This design was run with modified .lib files in place of the original ASAP7 PDK's. Gate delays, capacitances and power were changed (see the excerpt below), so these are not the results of the original ASAP7. The PDK's .lef, .gds and wire RC files are unchanged.

## src/rtl/act_pkg.sv

```systemverilog
// Shared definitions for the act_stream activation pipeline: mode encodings,
// default fixed-point format and the CLIP ceiling helper.
package act_pkg;

  // Default lane format is 1.7.24 signed fixed point.
  localparam int unsigned DefaultDataW = 32;
  localparam int unsigned DefaultFracW = 24;

  typedef enum logic [1:0] {
    ACT_BYPASS = 2'd0,
    ACT_RELU   = 2'd1,
    ACT_CLIP   = 2'd2,
    ACT_LEAKY  = 2'd3
  } act_mode_e;

  // Integer ceiling moved into the fixed-point domain; callers truncate to the lane width.
  function automatic longint unsigned clip_ceil(int unsigned clip_int, int unsigned frac_w);
    return longint'(clip_int) << frac_w;
  endfunction

endpackage

```

## src/rtl/act_lane.sv

```systemverilog
// Single-lane combinational activation: y = f(x) for the selected mode, plus a
// flag telling whether the activation altered the value.
module act_lane
  import act_pkg::*;
#(
  parameter int unsigned DATA_W     = DefaultDataW,
  parameter int unsigned FRAC_W     = DefaultFracW,
  parameter int unsigned CLIP_INT   = 6,
  parameter int unsigned LEAK_SHIFT = 3
) (
  input  logic signed [DATA_W-1:0] x_i,
  input  act_mode_e                mode_i,
  output logic signed [DATA_W-1:0] y_o,
  output logic                     changed_o
);

  localparam logic signed [DATA_W-1:0] Ceil = DATA_W'(clip_ceil(CLIP_INT, FRAC_W));
  // Signed zero so every comparison below stays signed.
  localparam logic signed [DATA_W-1:0] Zero = '0;

  // Per-mode activation; LEAKY uses an arithmetic shift so negatives round toward -inf.
  always_comb begin
    y_o = x_i;
    unique case (mode_i)
      ACT_BYPASS: y_o = x_i;
      ACT_RELU: begin
        if (x_i <= Zero) y_o = Zero;
      end
      ACT_CLIP: begin
        if (x_i <= Zero) begin
          y_o = Zero;
        end else if (x_i >= Ceil) begin
          y_o = Ceil;
        end
      end
      ACT_LEAKY: begin
        if (x_i < Zero) y_o = x_i >>> LEAK_SHIFT;
      end
      default: y_o = x_i;
    endcase
    changed_o = (y_o != x_i);
  end

endmodule

```

## src/rtl/act_stream.sv

```systemverilog
// act_stream: two-stage valid/ready activation pipeline. S1 registers the
// incoming beat and its mode, S2 registers the activated result. Full
// backpressure, one beat per cycle, two cycles of latency.
// Optional lane-change statistics output clip_cnt when ACT_STREAM_STATS_EN is defined.
module act_stream
  import act_pkg::*;
#(
  parameter int unsigned DATA_W     = DefaultDataW,
  parameter int unsigned FRAC_W     = DefaultFracW,
  parameter int unsigned ADDR_W     = 5,
  parameter int unsigned LANES      = 1,
  parameter int unsigned CLIP_INT   = 6,
  parameter int unsigned LEAK_SHIFT = 3
) (
  input  logic                     clk,
  input  logic                     rst_n,
  input  logic [1:0]               act_mode,
  input  logic                     in_valid,
  output logic                     in_ready,
  input  logic [LANES*DATA_W-1:0]  in_data,
  input  logic [ADDR_W-1:0]        in_addr,
  input  logic                     in_last,
  output logic                     out_valid,
  input  logic                     out_ready,
  output logic [LANES*DATA_W-1:0]  out_data,
  output logic [ADDR_W-1:0]        out_addr,
  output logic                     out_last,
  output logic                     busy
`ifdef ACT_STREAM_STATS_EN
  ,
  output logic [15:0]              clip_cnt
`endif
);

  localparam int unsigned BeatW = LANES * DATA_W;

  logic             s1_valid_q, s1_valid_d;
  logic [BeatW-1:0] s1_data_q, s1_data_d;
  logic [ADDR_W-1:0] s1_addr_q, s1_addr_d;
  logic             s1_last_q, s1_last_d;
  act_mode_e        s1_mode_q, s1_mode_d;

  logic             s2_valid_q, s2_valid_d;
  logic [BeatW-1:0] s2_data_q, s2_data_d;
  logic [ADDR_W-1:0] s2_addr_q, s2_addr_d;
  logic             s2_last_q, s2_last_d;

  logic             s1_adv, s2_adv;
  logic [BeatW-1:0] act_data;
  logic [LANES-1:0] lane_chg;

  for (genvar i = 0; i < LANES; i++) begin : g_lane
    act_lane #(
      .DATA_W     (DATA_W),
      .FRAC_W     (FRAC_W),
      .CLIP_INT   (CLIP_INT),
      .LEAK_SHIFT (LEAK_SHIFT)
    ) u_lane (
      .x_i       (s1_data_q[i*DATA_W +: DATA_W]),
      .mode_i    (s1_mode_q),
      .y_o       (act_data[i*DATA_W +: DATA_W]),
      .changed_o (lane_chg[i])
    );
  end

  // Stage advance and next-state for both pipeline stages.
  always_comb begin
    s2_adv = !s2_valid_q || out_ready;
    s1_adv = !s1_valid_q || s2_adv;

    s1_valid_d = s1_valid_q;
    s1_data_d  = s1_data_q;
    s1_addr_d  = s1_addr_q;
    s1_last_d  = s1_last_q;
    s1_mode_d  = s1_mode_q;
    s2_valid_d = s2_valid_q;
    s2_data_d  = s2_data_q;
    s2_addr_d  = s2_addr_q;
    s2_last_d  = s2_last_q;

    if (s1_adv) begin
      s1_valid_d = in_valid;
      if (in_valid) begin
        s1_data_d = in_data;
        s1_addr_d = in_addr;
        s1_last_d = in_last;
        s1_mode_d = act_mode_e'(act_mode);
      end
    end

    if (s2_adv) begin
      s2_valid_d = s1_valid_q;
      if (s1_valid_q) begin
        s2_data_d = act_data;
        s2_addr_d = s1_addr_q;
        s2_last_d = s1_last_q;
      end
    end
  end

`ifdef ACT_STREAM_STATS_EN
  localparam int unsigned CntW = $clog2(LANES + 1);

  logic [CntW-1:0] beat_chg;
  logic [CntW-1:0] s2_chg_q, s2_chg_d;
  logic [15:0]     clip_cnt_q, clip_cnt_d;
  logic            clr_q, clr_d;
  logic [16:0]     cnt_sum;

  // Count changed lanes per beat; accumulate on delivery, clear the cycle after a last beat.
  always_comb begin
    beat_chg = '0;
    for (int unsigned i = 0; i < LANES; i++) begin
      beat_chg = beat_chg + CntW'(lane_chg[i]);
    end
    s2_chg_d = s2_chg_q;
    if (s2_adv && s1_valid_q) s2_chg_d = beat_chg;

    cnt_sum = clr_q ? 17'd0 : {1'b0, clip_cnt_q};
    if (s2_valid_q && out_ready) cnt_sum = cnt_sum + 17'(s2_chg_q);
    clip_cnt_d = cnt_sum[16] ? 16'hFFFF : cnt_sum[15:0];
    clr_d      = s2_valid_q && out_ready && s2_last_q;
  end

  // Statistics registers.
  always_ff @(posedge clk) begin
    if (!rst_n) begin
      s2_chg_q   <= '0;
      clip_cnt_q <= '0;
      clr_q      <= 1'b0;
    end else begin
      s2_chg_q   <= s2_chg_d;
      clip_cnt_q <= clip_cnt_d;
      clr_q      <= clr_d;
    end
  end

  assign clip_cnt = clip_cnt_q;
`else
  logic unused_chg;
  assign unused_chg = ^lane_chg;
`endif

  // Pipeline registers; synchronous reset discards any in-flight beat.
  always_ff @(posedge clk) begin
    if (!rst_n) begin
      s1_valid_q <= 1'b0;
      s1_data_q  <= '0;
      s1_addr_q  <= '0;
      s1_last_q  <= 1'b0;
      s1_mode_q  <= ACT_BYPASS;
      s2_valid_q <= 1'b0;
      s2_data_q  <= '0;
      s2_addr_q  <= '0;
      s2_last_q  <= 1'b0;
    end else begin
      s1_valid_q <= s1_valid_d;
      s1_data_q  <= s1_data_d;
      s1_addr_q  <= s1_addr_d;
      s1_last_q  <= s1_last_d;
      s1_mode_q  <= s1_mode_d;
      s2_valid_q <= s2_valid_d;
      s2_data_q  <= s2_data_d;
      s2_addr_q  <= s2_addr_d;
      s2_last_q  <= s2_last_d;
    end
  end

  assign in_ready  = s1_adv;
  assign out_valid = s2_valid_q;
  assign out_data  = s2_data_q;
  assign out_addr  = s2_addr_q;
  assign out_last  = s2_last_q;
  assign busy      = s1_valid_q || s2_valid_q;

endmodule
```

## config.mk

```make
export PLATFORM = asap7
export DESIGN_NAME = act_stream
export DESIGN_NICKNAME = d
export VERILOG_FILES = /design/src/rtl/act_pkg.sv /design/src/rtl/act_lane.sv /design/src/rtl/act_stream.sv
export SDC_FILE = /design/constraint.sdc
export NUM_CORES = 1
export LEC_CHECK = 0
export BUFFER_PORTS_ARGS = -buffer_cell BUFx2_ASAP7_75t_R
export CORE_AREA = 1 1 9.8 13.4
export CORNER = WC
export DETAILED_ROUTE_END_ITERATION = 10
export DIE_AREA = 0 0 10.8 14.4
export PLACE_DENSITY_LB_ADDON = 0.3
export SYNTH_ARGS = -nofsm -noshare
export SYNTH_HDL_FRONTEND = slang
export SYNTH_HIERARCHICAL = 1
export SYNTH_MINIMUM_KEEP_SIZE = 0
export SYNTH_SLANG_ARGS = --single-unit
export WC_NLDM_LIB_FILES = /design/modified/asap7sc7p5t_AO_RVT_SS_nldm_211120.lib /design/modified/asap7sc7p5t_INVBUF_RVT_SS_nldm_220122.lib /design/modified/asap7sc7p5t_OA_RVT_SS_nldm_211120.lib /design/modified/asap7sc7p5t_SIMPLE_RVT_SS_nldm_211120.lib /design/modified/asap7sc7p5t_SEQ_RVT_SS_nldm_220123.lib
```

## constraint.sdc

```tcl
# times in ps, capacitances in fF
create_clock -name clk -period 1240 [get_ports clk]
set_input_delay 248 -clock clk [delete_from_list [all_inputs] [get_ports clk]]
set_output_delay 248 -clock clk [all_outputs]
set_load 5 [all_outputs]
```

## asap7_excerpts/config.mk

```make
# Some lines of asap7/config.mk
# A value set with ?= is a default, which the design's own settings replace.
export DONT_USE_CELLS          = *x1p*_ASAP7* *xp*_ASAP7*
export DONT_USE_CELLS          += SDF* ICG*
export PLACE_DENSITY ?= 0.60
export MIN_ROUTING_LAYER       ?= M2
export MIN_CLK_ROUTING_LAYER   ?= M4
export MAX_ROUTING_LAYER       ?= M7
```

## asap7_excerpts/tech.lef

```lef
# Some lines of asap7/lef/asap7_tech_1x_201209.lef
LAYER M1
  TYPE ROUTING ;
  DIRECTION VERTICAL ;
  PITCH 0.036 ;
  WIDTH 0.018 ;
END M1
LAYER M2
  TYPE ROUTING ;
  DIRECTION HORIZONTAL ;
  WIDTH 0.018 ;
  PITCH 0.045 0.036 ;
END M2
LAYER M3
  TYPE ROUTING ;
  DIRECTION VERTICAL ;
  PITCH 0.036 ;
  WIDTH 0.018 ;
END M3
LAYER M4
  TYPE ROUTING ;
  DIRECTION HORIZONTAL ;
  PITCH 0.048 ;
  WIDTH 0.024 ;
END M4
LAYER M5
  TYPE ROUTING ;
  DIRECTION VERTICAL ;
  PITCH 0.048 ;
  WIDTH 0.024 ;
END M5
LAYER M6
  TYPE ROUTING ;
  DIRECTION HORIZONTAL ;
  PITCH 0.064 ;
  WIDTH 0.032 ;
END M6
LAYER M7
  TYPE ROUTING ;
  DIRECTION VERTICAL ;
  PITCH 0.064 ;
  WIDTH 0.032 ;
  TYPE ROUTING ;
  DIRECTION VERTICAL ;
END M7
# Some lines of asap7/lef/asap7sc7p5t_28_R_1x_220121a.lef
SITE asap7sc7p5t
  CLASS CORE ;
  SIZE 0.054 BY 0.270 ;
END asap7sc7p5t
```

## asap7_excerpts/setRC.tcl

```tcl
# Some lines of asap7/setRC.tcl
# Resistance in kohm and capacitance in fF, per um of wire. Final timing uses extracted values instead.
set_layer_rc -layer M2 -resistance 4.62311E-02 -capacitance 1.84542E-01
set_layer_rc -layer M3 -resistance 3.63251E-02 -capacitance 1.53955E-01
set_layer_rc -layer M4 -resistance 2.03083E-02 -capacitance 1.89434E-01
set_layer_rc -layer M5 -resistance 1.93005E-02 -capacitance 1.71593E-01
set_layer_rc -layer M6 -resistance 1.18619E-02 -capacitance 1.76146E-01
set_layer_rc -layer M7 -resistance 1.25311E-02 -capacitance 1.47030E-01
set_wire_rc -signal -resistance 3.23151E-02 -capacitance 1.73323E-01
set_wire_rc -clock -resistance 5.13971E-02 -capacitance 1.44549E-01
```

## asap7_excerpts/modified/cells.lib

```liberty
/* Modified .lib (not the original ASAP7 values) */
/* Excerpt of the modified library that the flow read. It holds, for a selection of cell families,
   the type with the most instances after synthesis of run 1. Some cells of the worst setup path
   after synthesis of run 1 are included. Some of that path's arcs have their delay table, with only
   the index points near the path's slews and loads. Of an arc's conditions, only those that set its
   delay on the path are kept. The other tables are samples, cut to their first index points. Units
   and nominal conditions, the same in each file, are given once. Everything else is left out. */
/* /design/modified/asap7sc7p5t_AO_RVT_SS_nldm_211120.lib (modified) */
library (asap7sc7p5t_AO_RVT_SS_nldm_211120) {
  delay_model : table_lookup;
  capacitive_load_unit (1,ff);
  leakage_power_unit : "1pW";
  time_unit : "1ps";
  voltage_unit : "1V";
  input_threshold_pct_fall : 50;
  input_threshold_pct_rise : 50;
  nom_voltage : 0.63;
  output_threshold_pct_fall : 50;
  output_threshold_pct_rise : 50;
  slew_lower_threshold_pct_fall : 10;
  slew_lower_threshold_pct_rise : 10;
  slew_upper_threshold_pct_fall : 90;
  slew_upper_threshold_pct_rise : 90;
  lu_table_template (delay_template_7x7_x1) {
    variable_1 : input_net_transition;
    variable_2 : total_output_net_capacitance;
  }
  cell (AO21x1_ASAP7_75t_R) {
    area : 0.08748;
    pin (Y) {
      direction : output;
      function : "(A1 * A2) + (B)";
      max_capacitance : 46.08;
      timing () {
        related_pin : "B";
        timing_sense : positive_unate;
        timing_type : combinational;
        when : "(!A1 * A2)";
        cell_fall (delay_template_7x7_x1) {
          index_1 ("20, 40");
          index_2 ("0.72, 1.44");
          values ( \
            "49.559, 56.138", \
            "56.2425, 62.8249" \
          );
        }
      }
    }
    pin (A1) {
      direction : input;
      capacitance : 0.668858;
      rise_capacitance : 0.668858;
      fall_capacitance : 0.659178;
    }
    pin (A2) {
      direction : input;
      capacitance : 0.686728;
      rise_capacitance : 0.686418;
      fall_capacitance : 0.686728;
    }
    pin (B) {
      direction : input;
      capacitance : 0.687883;
      rise_capacitance : 0.682943;
      fall_capacitance : 0.687883;
    }
  }
  cell (AO32x1_ASAP7_75t_R) {
    area : 0.11664;
    leakage_power () {
      value : 753.25;
    }
    pin (Y) {
      direction : output;
      function : "(A1 * A2 * A3) + (B1 * B2)";
      max_capacitance : 46.08;
    }
    pin (A1) {
      direction : input;
      capacitance : 0.607071;
      rise_capacitance : 0.603338;
      fall_capacitance : 0.607071;
    }
    pin (A2) {
      direction : input;
      capacitance : 0.49771;
      rise_capacitance : 0.49771;
      fall_capacitance : 0.494224;
    }
    pin (A3) {
      direction : input;
      capacitance : 0.5605;
      rise_capacitance : 0.5605;
      fall_capacitance : 0.555534;
    }
    pin (B1) {
      direction : input;
      capacitance : 0.54001;
      rise_capacitance : 0.54001;
      fall_capacitance : 0.539704;
    }
    pin (B2) {
      direction : input;
      capacitance : 0.485022;
      rise_capacitance : 0.485022;
      fall_capacitance : 0.479575;
    }
  }
}
/* /design/modified/asap7sc7p5t_INVBUF_RVT_SS_nldm_220122.lib (modified) */
library (asap7sc7p5t_INVBUF_RVT_SS_nldm_211120) {
  lu_table_template (delay_template_7x7_x1) {
    variable_1 : input_net_transition;
    variable_2 : total_output_net_capacitance;
  }
  power_lut_template (power_template_7x7_x1) {
    variable_1 : input_transition_time;
    variable_2 : total_output_net_capacitance;
  }
  cell (BUFx2_ASAP7_75t_R) {
    area : 0.0729;
    leakage_power () {
      value : 942.95;
    }
    pin (Y) {
      direction : output;
      function : "A";
      max_capacitance : 92.16;
      timing () {
        related_pin : "A";
        timing_sense : positive_unate;
        timing_type : combinational;
        cell_rise (delay_template_7x7_x1) {
          index_1 ("80, 160, 320");
          index_2 ("2.88, 5.76, 11.52");
          values ( \
            "71.701, 85.1343, 110.805", \
            "91.3883, 104.924, 130.749", \
            "118.326, 132.672, 158.156" \
          );
        }
      }
    }
    pin (A) {
      direction : input;
      capacitance : 0.693905;
      rise_capacitance : 0.693905;
      fall_capacitance : 0.693734;
    }
  }
  cell (INVx1_ASAP7_75t_R) {
    area : 0.04374;
    leakage_power () {
      value : 424.295;
    }
    pin (Y) {
      direction : output;
      function : "!A";
      max_capacitance : 46.08;
      timing () {
        related_pin : "A";
        timing_sense : negative_unate;
        timing_type : combinational;
        cell_fall (delay_template_7x7_x1) {
          index_1 ("10, 20, 40, 80");
          index_2 ("2.88, 5.76");
          values ( \
            "21.1267, 35.4414", \
            "24.9865, 39.3659", \
            "32.8819, 47.2487", \
            "45.3486, 63.1843" \
          );
        }
      }
      internal_power () {
        related_pin : "A";
        rise_power (power_template_7x7_x1) {
          index_1 ("5, 10");
          index_2 ("0.72, 1.44");
          values ( \
            "0.116013, 0.117804", \
            "0.112696, 0.115249" \
          );
        }
      }
    }
    pin (A) {
      direction : input;
      capacitance : 0.700307;
      rise_capacitance : 0.700307;
      fall_capacitance : 0.699516;
    }
  }
}
/* /design/modified/asap7sc7p5t_OA_RVT_SS_nldm_211120.lib (modified) */
library (asap7sc7p5t_OA_RVT_SS_nldm_211120) {
  lu_table_template (delay_template_7x7_x1) {
    variable_1 : input_net_transition;
    variable_2 : total_output_net_capacitance;
  }
  power_lut_template (power_template_7x7_x1) {
    variable_1 : input_transition_time;
    variable_2 : total_output_net_capacitance;
  }
  cell (OA211x2_ASAP7_75t_R) {
    area : 0.11664;
    leakage_power () {
      value : 1212.15;
    }
    pin (Y) {
      direction : output;
      function : "(A1 * B * C) + (A2 * B * C)";
      max_capacitance : 92.16;
      timing () {
        related_pin : "B";
        timing_sense : positive_unate;
        timing_type : combinational;
        when : "(A1 * !A2 * C)";
        cell_rise (delay_template_7x7_x1) {
          index_1 ("10, 20");
          index_2 ("1.44, 2.88, 5.76");
          values ( \
            "45.0901, 52.3952, 64.6415", \
            "48.0497, 55.3474, 67.5883" \
          );
        }
      }
      internal_power () {
        related_pin : "C";
        when : "(!A1 * A2 * B)";
        rise_power (power_template_7x7_x1) {
          index_1 ("5, 10");
          index_2 ("1.44, 2.88");
          values ( \
            "0.100943, 0.103588", \
            "0.100468, 0.103121" \
          );
        }
      }
    }
    pin (A1) {
      direction : input;
      capacitance : 0.493245;
      rise_capacitance : 0.490559;
      fall_capacitance : 0.493245;
    }
    pin (A2) {
      direction : input;
      capacitance : 0.524729;
      rise_capacitance : 0.524729;
      fall_capacitance : 0.524239;
    }
    pin (B) {
      direction : input;
      capacitance : 0.397787;
      rise_capacitance : 0.397787;
      fall_capacitance : 0.392329;
    }
    pin (C) {
      direction : input;
      capacitance : 0.40892;
      rise_capacitance : 0.40892;
      fall_capacitance : 0.401413;
    }
  }
}
/* /design/modified/asap7sc7p5t_SIMPLE_RVT_SS_nldm_211120.lib (modified) */
library (asap7sc7p5t_SIMPLE_RVT_SS_nldm_211120) {
  lu_table_template (delay_template_7x7_x1) {
    variable_1 : input_net_transition;
    variable_2 : total_output_net_capacitance;
  }
  cell (AND2x2_ASAP7_75t_R) {
    area : 0.08748;
    leakage_power () {
      value : 1332.49;
    }
    pin (Y) {
      direction : output;
      function : "(A * B)";
      max_capacitance : 92.16;
      timing () {
        related_pin : "B";
        timing_sense : positive_unate;
        timing_type : combinational;
        cell_fall (delay_template_7x7_x1) {
          index_1 ("10, 20, 40");
          index_2 ("1.44, 2.88");
          values ( \
            "44.5974, 51.5582", \
            "49.8887, 56.8459", \
            "60.5465, 67.3763" \
          );
        }
      }
    }
    pin (A) {
      direction : input;
      capacitance : 0.590695;
      rise_capacitance : 0.590695;
      fall_capacitance : 0.577043;
    }
    pin (B) {
      direction : input;
      capacitance : 0.647312;
      rise_capacitance : 0.646652;
      fall_capacitance : 0.647312;
    }
  }
  cell (NAND2x1_ASAP7_75t_R) {
    area : 0.08748;
    leakage_power () {
      value : 673.134;
    }
    pin (Y) {
      direction : output;
      function : "(!A) + (!B)";
      max_capacitance : 46.08;
      timing () {
        related_pin : "A";
        timing_sense : negative_unate;
        timing_type : combinational;
        cell_rise (delay_template_7x7_x1) {
          index_1 ("5, 10, 20");
          index_2 ("0.72, 1.44, 2.88");
          values ( \
            "19.4741, 25.6491, 37.7388", \
            "21.6132, 27.8412, 39.9811", \
            "26.2156, 32.4058, 44.5462" \
          );
        }
      }
    }
    pin (A) {
      direction : input;
      capacitance : 1.11913;
      rise_capacitance : 1.11913;
      fall_capacitance : 1.07983;
    }
    pin (B) {
      direction : input;
      capacitance : 1.11858;
      rise_capacitance : 1.11847;
      fall_capacitance : 1.11858;
    }
  }
  cell (NOR2x1_ASAP7_75t_R) {
    area : 0.08748;
    leakage_power () {
      value : 784.467;
    }
    pin (Y) {
      direction : output;
      function : "(!A * !B)";
      max_capacitance : 46.08;
      timing () {
        related_pin : "A";
        timing_sense : negative_unate;
        timing_type : combinational;
        cell_rise (delay_template_7x7_x1) {
          index_1 ("5, 10");
          index_2 ("0.72, 1.44, 2.88");
          values ( \
            "17.9887, 23.9873, 35.8536", \
            "20.0941, 26.1372, 38.0523" \
          );
        }
      }
    }
    pin (A) {
      direction : input;
      capacitance : 1.3727;
      rise_capacitance : 1.33311;
      fall_capacitance : 1.3727;
    }
    pin (B) {
      direction : input;
      capacitance : 1.39525;
      rise_capacitance : 1.39525;
      fall_capacitance : 1.39274;
    }
  }
  cell (OR2x2_ASAP7_75t_R) {
    area : 0.08748;
    leakage_power () {
      value : 1312.4;
    }
    pin (Y) {
      direction : output;
      function : "(A) + (B)";
      max_capacitance : 92.16;
    }
    pin (A) {
      direction : input;
      capacitance : 0.567641;
      rise_capacitance : 0.557572;
      fall_capacitance : 0.567641;
    }
    pin (B) {
      direction : input;
      capacitance : 0.584185;
      rise_capacitance : 0.584185;
      fall_capacitance : 0.582978;
    }
  }
  cell (OR3x1_ASAP7_75t_R) {
    area : 0.08748;
    pin (Y) {
      direction : output;
      function : "(A) + (B) + (C)";
      max_capacitance : 46.08;
      timing () {
        related_pin : "B";
        timing_sense : positive_unate;
        timing_type : combinational;
        cell_rise (delay_template_7x7_x1) {
          index_1 ("20, 40");
          index_2 ("0.72, 1.44");
          values ( \
            "24.4516, 29.2114", \
            "30.1578, 34.9998" \
          );
        }
      }
    }
    pin (A) {
      direction : input;
      capacitance : 0.659015;
      rise_capacitance : 0.659015;
      fall_capacitance : 0.658127;
    }
    pin (B) {
      direction : input;
      capacitance : 0.613084;
      rise_capacitance : 0.605171;
      fall_capacitance : 0.613084;
    }
    pin (C) {
      direction : input;
      capacitance : 0.613709;
      rise_capacitance : 0.602988;
      fall_capacitance : 0.613709;
    }
  }
  cell (XNOR2x2_ASAP7_75t_R) {
    area : 0.16038;
    leakage_power () {
      value : 2492.77;
    }
    pin (Y) {
      direction : output;
      function : "(A * B) + (!A * !B)";
      max_capacitance : 92.16;
      timing () {
        related_pin : "A";
        timing_sense : positive_unate;
        timing_type : combinational;
        when : "B";
        cell_rise (delay_template_7x7_x1) {
          index_1 ("5, 10, 20");
          index_2 ("1.44, 2.88, 5.76");
          values ( \
            "40.6046, 48.0982, 61.0459", \
            "42.2898, 49.786, 62.7349", \
            "45.611, 53.0935, 66.0464" \
          );
        }
      }
    }
    pin (A) {
      direction : input;
      capacitance : 1.24502;
      rise_capacitance : 1.2439;
      fall_capacitance : 1.24502;
    }
    pin (B) {
      direction : input;
      capacitance : 1.18513;
      rise_capacitance : 1.18513;
      fall_capacitance : 1.06763;
    }
  }
}
/* /design/modified/asap7sc7p5t_SEQ_RVT_SS_nldm_220123.lib (modified) */
library (asap7sc7p5t_SEQ_RVT_SS_nldm_220123) {
  lu_table_template (delay_template_7x7) {
    variable_1 : input_net_transition;
    variable_2 : total_output_net_capacitance;
  }
  power_lut_template (passive_power_template_7x1) {
    variable_1 : input_transition_time;
  }
  cell (DFFHQNx1_ASAP7_75t_R) {
    area : 0.2916;
    leakage_power () {
      value : 2235.25;
    }
    pin (QN) {
      direction : output;
      function : "IQN";
      max_capacitance : 46.08;
      timing () {
        related_pin : "CLK";
        timing_sense : non_unate;
        timing_type : rising_edge;
        cell_rise (delay_template_7x7) {
          index_1 ("5, 10");
          index_2 ("0.72, 1.44, 2.88");
          values ( \
            "70.2714, 78.0654, 90.8277", \
            "72.1145, 79.9032, 92.6716" \
          );
        }
      }
    }
    pin (CLK) {
      direction : input;
      capacitance : 0.531499;
      rise_capacitance : 0.531415;
      fall_capacitance : 0.531499;
      internal_power () {
        when : "(!D * !QN)";
        fall_power (passive_power_template_7x1) {
          index_1 ("5, 10");
          values ( \
            "0.392633, 0.390803" \
          );
        }
      }
    }
    pin (D) {
      direction : input;
      capacitance : 0.624424;
      rise_capacitance : 0.624424;
      fall_capacitance : 0.617202;
    }
    ff (IQN,IQNN) {
      clocked_on : "CLK";
      next_state : "!D";
    }
  }
}
```

(results with the modified .lib)
; Use of the excerpt's cells after synthesis of run 1
[synth_cells_by_type]
columns = cell, count, total_area_um2
row1 = INVx1, 112, 4.899
row2 = OA211x2, 81, 9.448
row3 = DFFHQNx1, 80, 23.328
row4 = OR2x2, 43, 3.762
row5 = OR3x1, 42, 3.674
row6 = AO32x1, 28, 3.266
row7 = AO21x1, 27, 2.362
row8 = BUFx2, 27, 1.968
row9 = AND2x2, 8, 0.700
row10 = NOR2x1, 6, 0.525
row11 = NAND2x1, 3, 0.262
row12 = XNOR2x2, 1, 0.160
row13 = types not in the excerpt (21), 74, 9.040
row14 = total, 532, 63.394

; Worst setup path after synthesis of run 1, arc by arc
; OpenSTA, ideal clock, no wires.
[synth_launch]
kind = reg-to-reg
launch_clk_at_ps = 0.0
[synth_path_arcs]
columns = cell, arc, edges, input_slew_ps, fanout, output_load_fF, arc_delay_ps, t_out_ps
row1 = DFFHQNx1, CLK to QN, rise to rise, 0.0, 1, 0.70, 68.2, 68.2
row2 = INVx1, A to Y, rise to fall, 28.3, 9, 5.18, 39.8, 108.0
row3 = OR4x1, D to Y, fall to fall, 56.8, 4, 2.27, 75.0, 183.0
row4 = AO21x1, B to Y, fall to fall, 37.4, 2, 1.05, 58.4, 241.4
row5 = AND2x2, B to Y, fall to fall, 27.9, 3, 2.12, 57.4, 298.8
row6 = OAI21x1, A2 to Y, fall to rise, 28.0, 7, 4.09, 47.6, 346.3
row7 = BUFx2, A to Y, rise to rise, 86.2, 10, 6.19, 88.6, 434.9
row8 = AO32x1, B1 to Y, rise to rise, 69.5, 1, 0.61, 72.1, 507.0
row9 = OR3x1, B to Y, rise to rise, 31.5, 1, 0.40, 25.6, 532.6
row10 = OA211x2, B to Y, rise to rise, 12.5, 1, 0.62, 41.7, 574.3
[synth_capture]
arrival_ps = 574.3
required_time_ps = 1209.4
setup_slack_ps = 635.1

(results with the modified .lib)
==> impl_metrics.py, run 1 <==
metrics = {
    "outcome": {
        "status": "finished clean",
    },
    "sta": {
        "holdWs_ps": 125,
        "fin_ws_ps": 523,
        "setup_violations": 0,
        "slew_violations": 0,
        "setup_tns_ps": 0,
        "skew_ps": 11.9,
        "max_slew_margin_pct": 11.5,
        "fin_crit_sh_pct": 57.9,
        "tightest_slew_ps": 283,
        "rsz0062_at_grt": "false",
        "fin_crit_ps": 717,
        "max_freq_mhz": 1390,
        "hold_viol_final": 0,
    },
    "flow_run": {
        "cap_violations": 0,
    },
    "clock_tree": {
        "cts_buffer_depth": 2,
        "cts-resized-gates": 0,
        "htree_levels": 3,
        "cts_tree": "built",
        "cts_buffers": 9,
        "clock_latency_ps": 141,
        "clkSlewWorstSetupHoldPaths_ps": 55,
        "cts_hold_buf": 0,
        "clock_sinks": 80,
        "root_buffer": "BUFx4",
        "postCtsSetupRepairBufs": 0,
    },
    "place": {
        "place_ws_ps": 452,
        "port_buffers": 84,
        "gp_congestion": 0.530,
        "dpl_cell_area_um2": 58.9,
        "hpwl_um": 737,
    },
    "floorplanning": {
        "pin_count": 85,
        "die_h_um": 14.4,
        "start_util_pct": 50.6,
        "dieArea_um2": 156,
        "dieWidth_um": 10.8,
        "core-area_um2": 106,
        "rows": 45,
    },
    "power": {
        "max-vdd-ir-drop_uv": 533,
        "p_leak_uw": 0.426,
        "p_per_area_nw_per_um2": 2020,
    },
    "finish": {
        "nFillCells": 575,
        "layout.nets": 527,
        "area_growth_syn_to_layout_pct": 12.7,
        "final_area_um2": 60.6,
        "layout-drive-gt1-share_pct": 49.4,
        "utilization_pct": 57.0,
        "n_antenna_cell": 0,
    },
    "synth": {
        "synth_warnings": 33,
        "synth_cells": 426,
        "syn_avg_cell_area_um2": 0.126,
        "syn_area_um2": 53.8,
        "syn_nets": 470,
    },
    "critical_path": {
        "worstPathRequired_ps": 992,
        "worstSetupStartpointType": "flop",
        "critPathKind": "flop to primary output",
        "cp-end-kind": "primary output",
        "crit_fanout": 21,
        "cp.arrival_ps": 469,
    },
    "global_routing": {
        "grt_pass1_vias": 3620,
        "grt_max_degree": 54,
        "grt_pass1_wl_um": 1690,
        "gr-total-overflow": 0,
        "grt_usage_pct": 8.51,
    },
    "route": {
        "routed_wl_um": 1070,
        "postRouteAntennaNets": 0,
        "num_vias": 3934,
        "drtPass1Iterations": 5,
        "via_per_inst": 6.81,
        "wl_per_cell_um": 1.84,
        "drc_errors": 0,
        "drt_iter0_drc": 144,
    },
    "min_path": {
        "hold_class": "flop to flop",
    },
}
## path summary, 6_finish.rpt
check / cells after the start / slack [ps] / to / startpoint
worst min register to register: 2 / 125 / out_data[17] / out_data[17]
worst max register to register: 4 / 563 / out_data[27] / out_valid
worst min-delay path: 2 / 125 / out_data[17] / out_data[17]
worst max-delay path: 2 / 523 / in_ready / s1_valid_q
## state kept, by name, summed over array words and instances (netlist names)
name / cells
s1_valid_q: 1
s1_addr_q: 5
out_data: 32
out_valid: 1
out_last: 1
out_addr: 5
s1_data_q: 32
s1_mode_q: 2
s1_last_q: 1
## metrics by stage
step / cells / power [uW]
floorplan: 426 / 84.4
global placement: 562 / 88.8
detailed placement: 562 / 89.0
CTS: 578 / 123
global route: 578 / 126
finish: 578 / 122
## metal layers
| layer | vias to the layer above | wire, um | part of all wire [%] | GRT usage (%) |
|---|---|---|---|---|
| M6 | 0 | 0 | 0 | 0 |
| M4 | 65 | 102 | 9.6 | 3.05 |
| M2 | 2042 | 378 | 35 | 18.4 |
| M7 | - | 0 | 0 | 0 |
| M5 | 0 | 51 | 4.8 | 3.39 |
| M1 | 1563 | - | - | - |
| M3 | 264 | 531 | 50 | 16.8 |
## report_power, final
| part | switching [uW] | internal [uW] |
|---|---|---|
| clock network | 22.9 | 12.4 |
| registers | 1.74 | 56.3 |
| logic | 16.7 | 11.8 |
| total | 41.3 | 80.5 |
## critical path, cell delays in order, from the launching register on
cell	delay, ps
DFFHQNx2	170
OR3x1	84
BUFx2	75
## cells in the final DEF, fill, tap and decap left out
cell type  count
AO32x1        25
AND2x4         1
BUFx10         1
DFFHQNx1      79
INVx3          2
BUFx4          9
BUFx2         91
OR2x2         42
INVx2          1
NOR2x1         4
OA21x2         4
NOR2x2         1
AO21x1         6
AO221x1        1
INVx1         84
NAND2x1        3
DFFHQNx2       1
OAI21x1        2
NAND2x2        1
AND2x2         5
BUFx3          1
OA211x2       78
OA31x2         1
AO22x1         3
BUFx8          1
OR4x1          1
AND3x2         1
OR3x1         39
## area by class of cell
cell class,instances,area (um^2),area share [%]
multi-input cells,218,22.7,37.5
well taps,90,2.62,4.33
repair buffers,89,6.50,10.7
clock inverters,2,0.146,0.241
inverters,85,3.73,6.16
flip-flops and latches,80,23.3,38.5
clock buffers,14,1.52,2.50
Power figures use the tool's default switching activity.
==> run 2: changes to the inputs <==
- CORE_AREA: 1 1 9.8 13.4 -> 1 1 10.1 13.8
- DIE_AREA: 0 0 10.8 14.4 -> 0 0 11.1 14.8
- clock period: 1240 -> 680 ps (I/O delays scaled with it)
(results with the modified .lib)
==> impl_metrics.py, run 2 (same netlist as run 1, synthesis figures left out) <==
metrics = {
    "route": {
        "via_per_inst": 6.78,
        "wl_per_cell_um": 1.92,
        "drtPass1Iterations": 4,
        "drt_iter0_drc": 160,
        "routed_wl_um": 1120,
        "drc_errors": 0,
        "postRouteAntennaNets": 0,
        "num_vias": 3965,
    },
    "floorplanning": {
        "pin_count": 85,
        "start_util_pct": 46.7,
        "die_h_um": 14.8,
        "core-area_um2": 115,
        "dieWidth_um": 11.1,
        "dieArea_um2": 164,
        "rows": 47,
    },
    "clock_tree": {
        "clkSlewWorstSetupHoldPaths_ps": 59,
        "clock_sinks": 80,
        "root_buffer": "BUFx4",
        "cts_hold_buf": 0,
        "postCtsSetupRepairBufs": 0,
        "htree_levels": 3,
        "clock_latency_ps": 144,
        "cts_tree": "built",
        "cts_buffers": 9,
        "cts-resized-gates": 0,
        "cts_buffer_depth": 2,
    },
    "power": {
        "switching_power_uw": 77.8,
        "p_int_uw": 151,
        "max-vdd-ir-drop_uv": 1020,
        "seqPwrFrac_pct": 46.1,
        "p_per_area_nw_per_um2": 3750,
        "swShare_pct": 34.0,
        "p_total_uw": 229,
        "p_leak_uw": 0.431,
        "p_comb_share_pct": 23.2,
        "clkPwrFrac_pct": 30.7,
    },
    "sta": {
        "max_freq_mhz": 1520,
        "fin_crit_sh_pct": 96.9,
        "fin_ws_ps": 21.0,
        "skew_ps": 10.7,
        "tightest_slew_ps": 301,
        "slew_violations": 0,
        "setup_tns_ps": 0,
        "fin_crit_ps": 659,
        "rsz0062_at_grt": "false",
        "max_slew_margin_pct": 6.06,
        "hold_viol_final": 0,
        "setup_violations": 0,
    },
    "flow_run": {
        "cap_violations": 0,
    },
    "place": {
        "place_ws_ps": 44.6,
        "hpwl_um": 758,
        "port_buffers": 84,
        "gp_congestion": 0.517,
    },
    "global_routing": {
        "gr-total-overflow": 0,
        "grt_pass1_vias": 3717,
        "grt_usage_pct": 8.48,
        "grt_max_degree": 68,
        "grt_pass1_wl_um": 1750,
    },
    "critical_path": {
        "crit_fanout": 24,
        "worstPathRequired_ps": 799,
        "critPathKind": "flop to flop",
        "cp-end-kind": "flop",
        "cp.arrival_ps": 778,
        "worstSetupStartpointType": "flop",
    },
    "finish": {
        "final_cell_mix": "89 x BUFx2, 84 x INVx1, 79 x DFFHQNx1",
        "n_antenna_cell": 0,
        "area_growth_syn_to_layout_pct": 13.7,
        "layout-drive-gt1-share_pct": 49.7,
        "final_common_cell": "BUFx2",
        "layout.nets": 530,
        "nFillCells": 625,
    },
    "outcome": {
        "status": "finished clean",
    },
    "min_path": {
        "hold_class": "primary input to flop",
    },
}
[run 2: cell count changes in the layout (fill, tap and decap cells not counted), sizes merged]
cell	before	now
BUF	103	105
INV	87	88
[run 2: power by group through the flow]
stage / sequential, uW / clock, uW / combinational (uW)
final: 106 / 70.2 / 53.2
after detailed placement: 109 / 0 / 53.2
after floorplan: 109 / 0 / 44.3
after CTS: 106 / 71.1 / 53.4
after global routing: 106 / 74.9 / 55.8
after global placement: 109 / 0 / 52.8
[run 2: metal layers]
metal	track usage [%]	routed length, um	part of all wire, %	vias to the layer above
M7	0	0	0	-
M6	0	0	0	0
M5	3.33	49	4.4	0
M4	3.20	106	9.5	60
M3	17.5	562	50	258
M2	17.3	403	36	2078
M1	-	-	-	1569
[run 2: worst max-delay path: stages (launching register included)]
cell      delay [ps]
DFFHQNx1          88
INVx1             28
OR4x1             69
AO21x1            54
AND2x2            52
OAI21x1          137
AO32x1           123
OR3x1             31
OA211x2           45
[run 2: final cells by class]
cell class,instances,area [um^2],share of cell area [%]
Clock inverter,3,0.248,0.405
Inverter,85,3.73,6.10
Multi-Input combinational cell,218,22.7,37.1
Timing Repair Buffer,92,6.77,11.1
Clock buffer,13,1.60,2.62
Sequential cell,80,23.3,38.2
Tap cell,94,2.74,4.48
[run 2: path summary, 6_finish.rpt]
| path | start | cells past startpoint | to | slack, ps |
|---|---|---|---|---|
| setup / recovery | s1_data_q[30] | 8 | out_data[8] | 21 |
| hold / removal | in_data[11] | 2 | s1_data_q[11] | 47 |
| setup reg to reg | s1_data_q[30] | 8 | out_data[8] | 21 |
| hold reg to reg | out_data[28] | 2 | out_data[28] | 125 |
[run 2: metrics by stage]
| step | util, % | hold slack [ps] | area [um^2] | std cells |
|---|---|---|---|---|
| after floorplan | - | 150 | 53.8 | 426 |
| after global placement | 51.5 | 125 | 59.3 | 569 |
| after detailed placement | 51.5 | 125 | 59.3 | 569 |
| after CTS | 53.1 | 41.3 | 61.1 | 585 |
| after global routing | 53.1 | 35.0 | 61.1 | 585 |
| final | 53.1 | 46.6 | 61.1 | 585 |
==> run 3: changes to the inputs <==
- REMOVE_ABC_BUFFERS: default -> 1
- SLEW_MARGIN: default -> 20
(results with the modified .lib)
==> impl_metrics.py, run 3 (same netlist as run 1, synthesis figures left out) <==
metrics = {
    "global_routing": {
        "grt_pass1_vias": 3740,
        "gr-total-overflow": 0,
        "grt_pass1_wl_um": 1760,
        "grt_usage_pct": 8.46,
        "grt_max_degree": 64,
    },
    "critical_path": {
        "worstPathRequired_ps": 798,
        "crit_end": "out_data[10]",
        "rr_endpoint": "out_data[10]",
        "cp-end-kind": "flop",
        "path_cells": "INVx1 -> OR4x1 -> AO21x1 -> AND2x2 -> OAI21x1 -> BUFx3 -> AO32x1 -> OR3x1 -> OA211x2",
        "rr_worst_depth": 9,
        "critPathKind": "flop to flop",
        "rrSetupSlack_ps": 41,
        "max_stage_delay_ps": 102,
        "worstSetupStartpointType": "flop",
        "worstReg2RegStart": "s1_data_q[30]",
        "cp_num_cells": 9,
        "crit_slowest_cell": "BUFx3",
        "path_buf_inv": 2,
        "crit_path_start": "s1_data_q[30]",
        "crit_fanout": 16,
        "cp.arrival_ps": 758,
        "crit_family": "compound AO/OA/AOI/OAI gates",
    },
    "route": {
        "drtPass1Iterations": 4,
        "drc_errors": 0,
        "wl_per_cell_um": 1.88,
        "via_per_inst": 6.76,
        "num_vias": 3991,
        "postRouteAntennaNets": 0,
        "drt_iter0_drc": 109,
        "routed_wl_um": 1110,
    },
    "finish": {
        "layout.nets": 535,
        "nFillCells": 632,
        "final_common_cell": "BUFx2",
        "regArea_um2": 23.3,
        "layout-drive-gt1-share_pct": 50.2,
        "n_antenna_cell": 0,
        "multi_input_area_um2": 22.7,
        "final_cell_mix": "90 x BUFx2, 84 x INVx1, 79 x DFFHQNx1",
        "area_growth_syn_to_layout_pct": 14.9,
        "final_area_um2": 61.8,
        "utilization_pct": 53.7,
    },
    "power": {
        "max-vdd-ir-drop_uv": 917,
        "p_leak_uw": 0.437,
        "p_per_area_nw_per_um2": 3650,
    },
    "outcome": {
        "status": "finished clean",
    },
    "sta": {
        "tightest_slew_ps": 226,
        "fin_crit_sh_pct": 94.0,
        "setup_violations": 0,
        "fin_crit_ps": 639,
        "max_freq_mhz": 1560,
        "rsz0062_at_grt": "false",
        "slew_violations": 0,
        "max_slew_margin_pct": 29.3,
        "skew_ps": 10.9,
        "fin_ws_ps": 40.8,
        "hold_viol_final": 0,
    },
    "clock_tree": {
        "cts_buffers": 9,
        "htree_levels": 3,
        "cts_tree": "built",
        "clkSlewWorstSetupHoldPaths_ps": 57,
        "clock_latency_ps": 143,
        "cts_hold_buf": 0,
        "clock_sinks": 80,
        "postCtsSetupRepairBufs": 0,
        "cts-resized-gates": 0,
        "root_buffer": "BUFx4",
        "cts_buffer_depth": 2,
    },
    "floorplanning": {
        "core-area_um2": 115,
        "dieWidth_um": 11.1,
        "dieArea_um2": 164,
        "pin_count": 85,
        "die_h_um": 14.8,
        "rows": 47,
        "start_util_pct": 46.7,
    },
    "place": {
        "port_buffers": 84,
        "place_ws_ps": 54.4,
        "dpl_cell_area_um2": 59.7,
        "gp_congestion": 0.515,
        "hpwl_um": 745,
    },
    "min_path": {
        "hold_class": "primary input to flop",
        "holdPathStages": 2,
    },
    "flow_run": {
        "cap_violations": 0,
    },
}
run 3: layer usage:
layer	global-route usage [%]	wire length, um	up-vias
M4	3.12	95	56
M3	17.0	549	242
M5	3.49	53	0
M6	0	0	0
M2	17.6	412	2114
M7	0	0	-
M1	-	-	1579
run 3: area by class of cell:
class	instances	share of cell area, %
Multi-Input combinational cell	218	36.8
Inverter	85	6.04
Clock inverter	2	0.236
Tap cell	94	4.44
Clock buffer	14	2.57
Sequential cell	80	37.8
Timing Repair Buffer	97	12.2
run 3: how the worst min path moves through the flow:
stage	startpoint	to	slack (ps)
floorplan	rst_n	out_valid	144
global placement	out_data[9]	out_data[9]	125
detailed placement	out_addr[4]	out_addr[4]	124
CTS	in_valid	s1_valid_q	45
global route	in_addr[2]	s1_addr_q[2]	39
finish	in_valid	s1_valid_q	46
run 3: power by group:
group	internal, uW	switching (uW)	leakage, uW
Sequential	103	2.72	0.159
Clock	23.9	42.4	0.0146
Combinational	21.8	31.4	0.263
Total	148	76.5	0.437
run 3: worst register-to-register path: stages (launching register included):
cell	delay, ps
DFFHQNx1	87
INVx1	28
OR4x1	72
AO21x1	56
AND2x2	53
OAI21x1	64
BUFx3	103
AO32x1	83
OR3x1	28
OA211x2	44
run 3: stage by stage:
step / instances / TNS (ps) / power (uW) / hold slack [ps]
after floorplan: 383 / -2680 / 150 / 144
final: 590 / 0 / 225 / 46.4
after global routing: 590 / 0 / 232 / 38.7
after detailed placement: 572 / 0 / 163 / 124
after global placement: 570 / 0 / 162 / 125
after CTS: 588 / 0 / 226 / 44.7
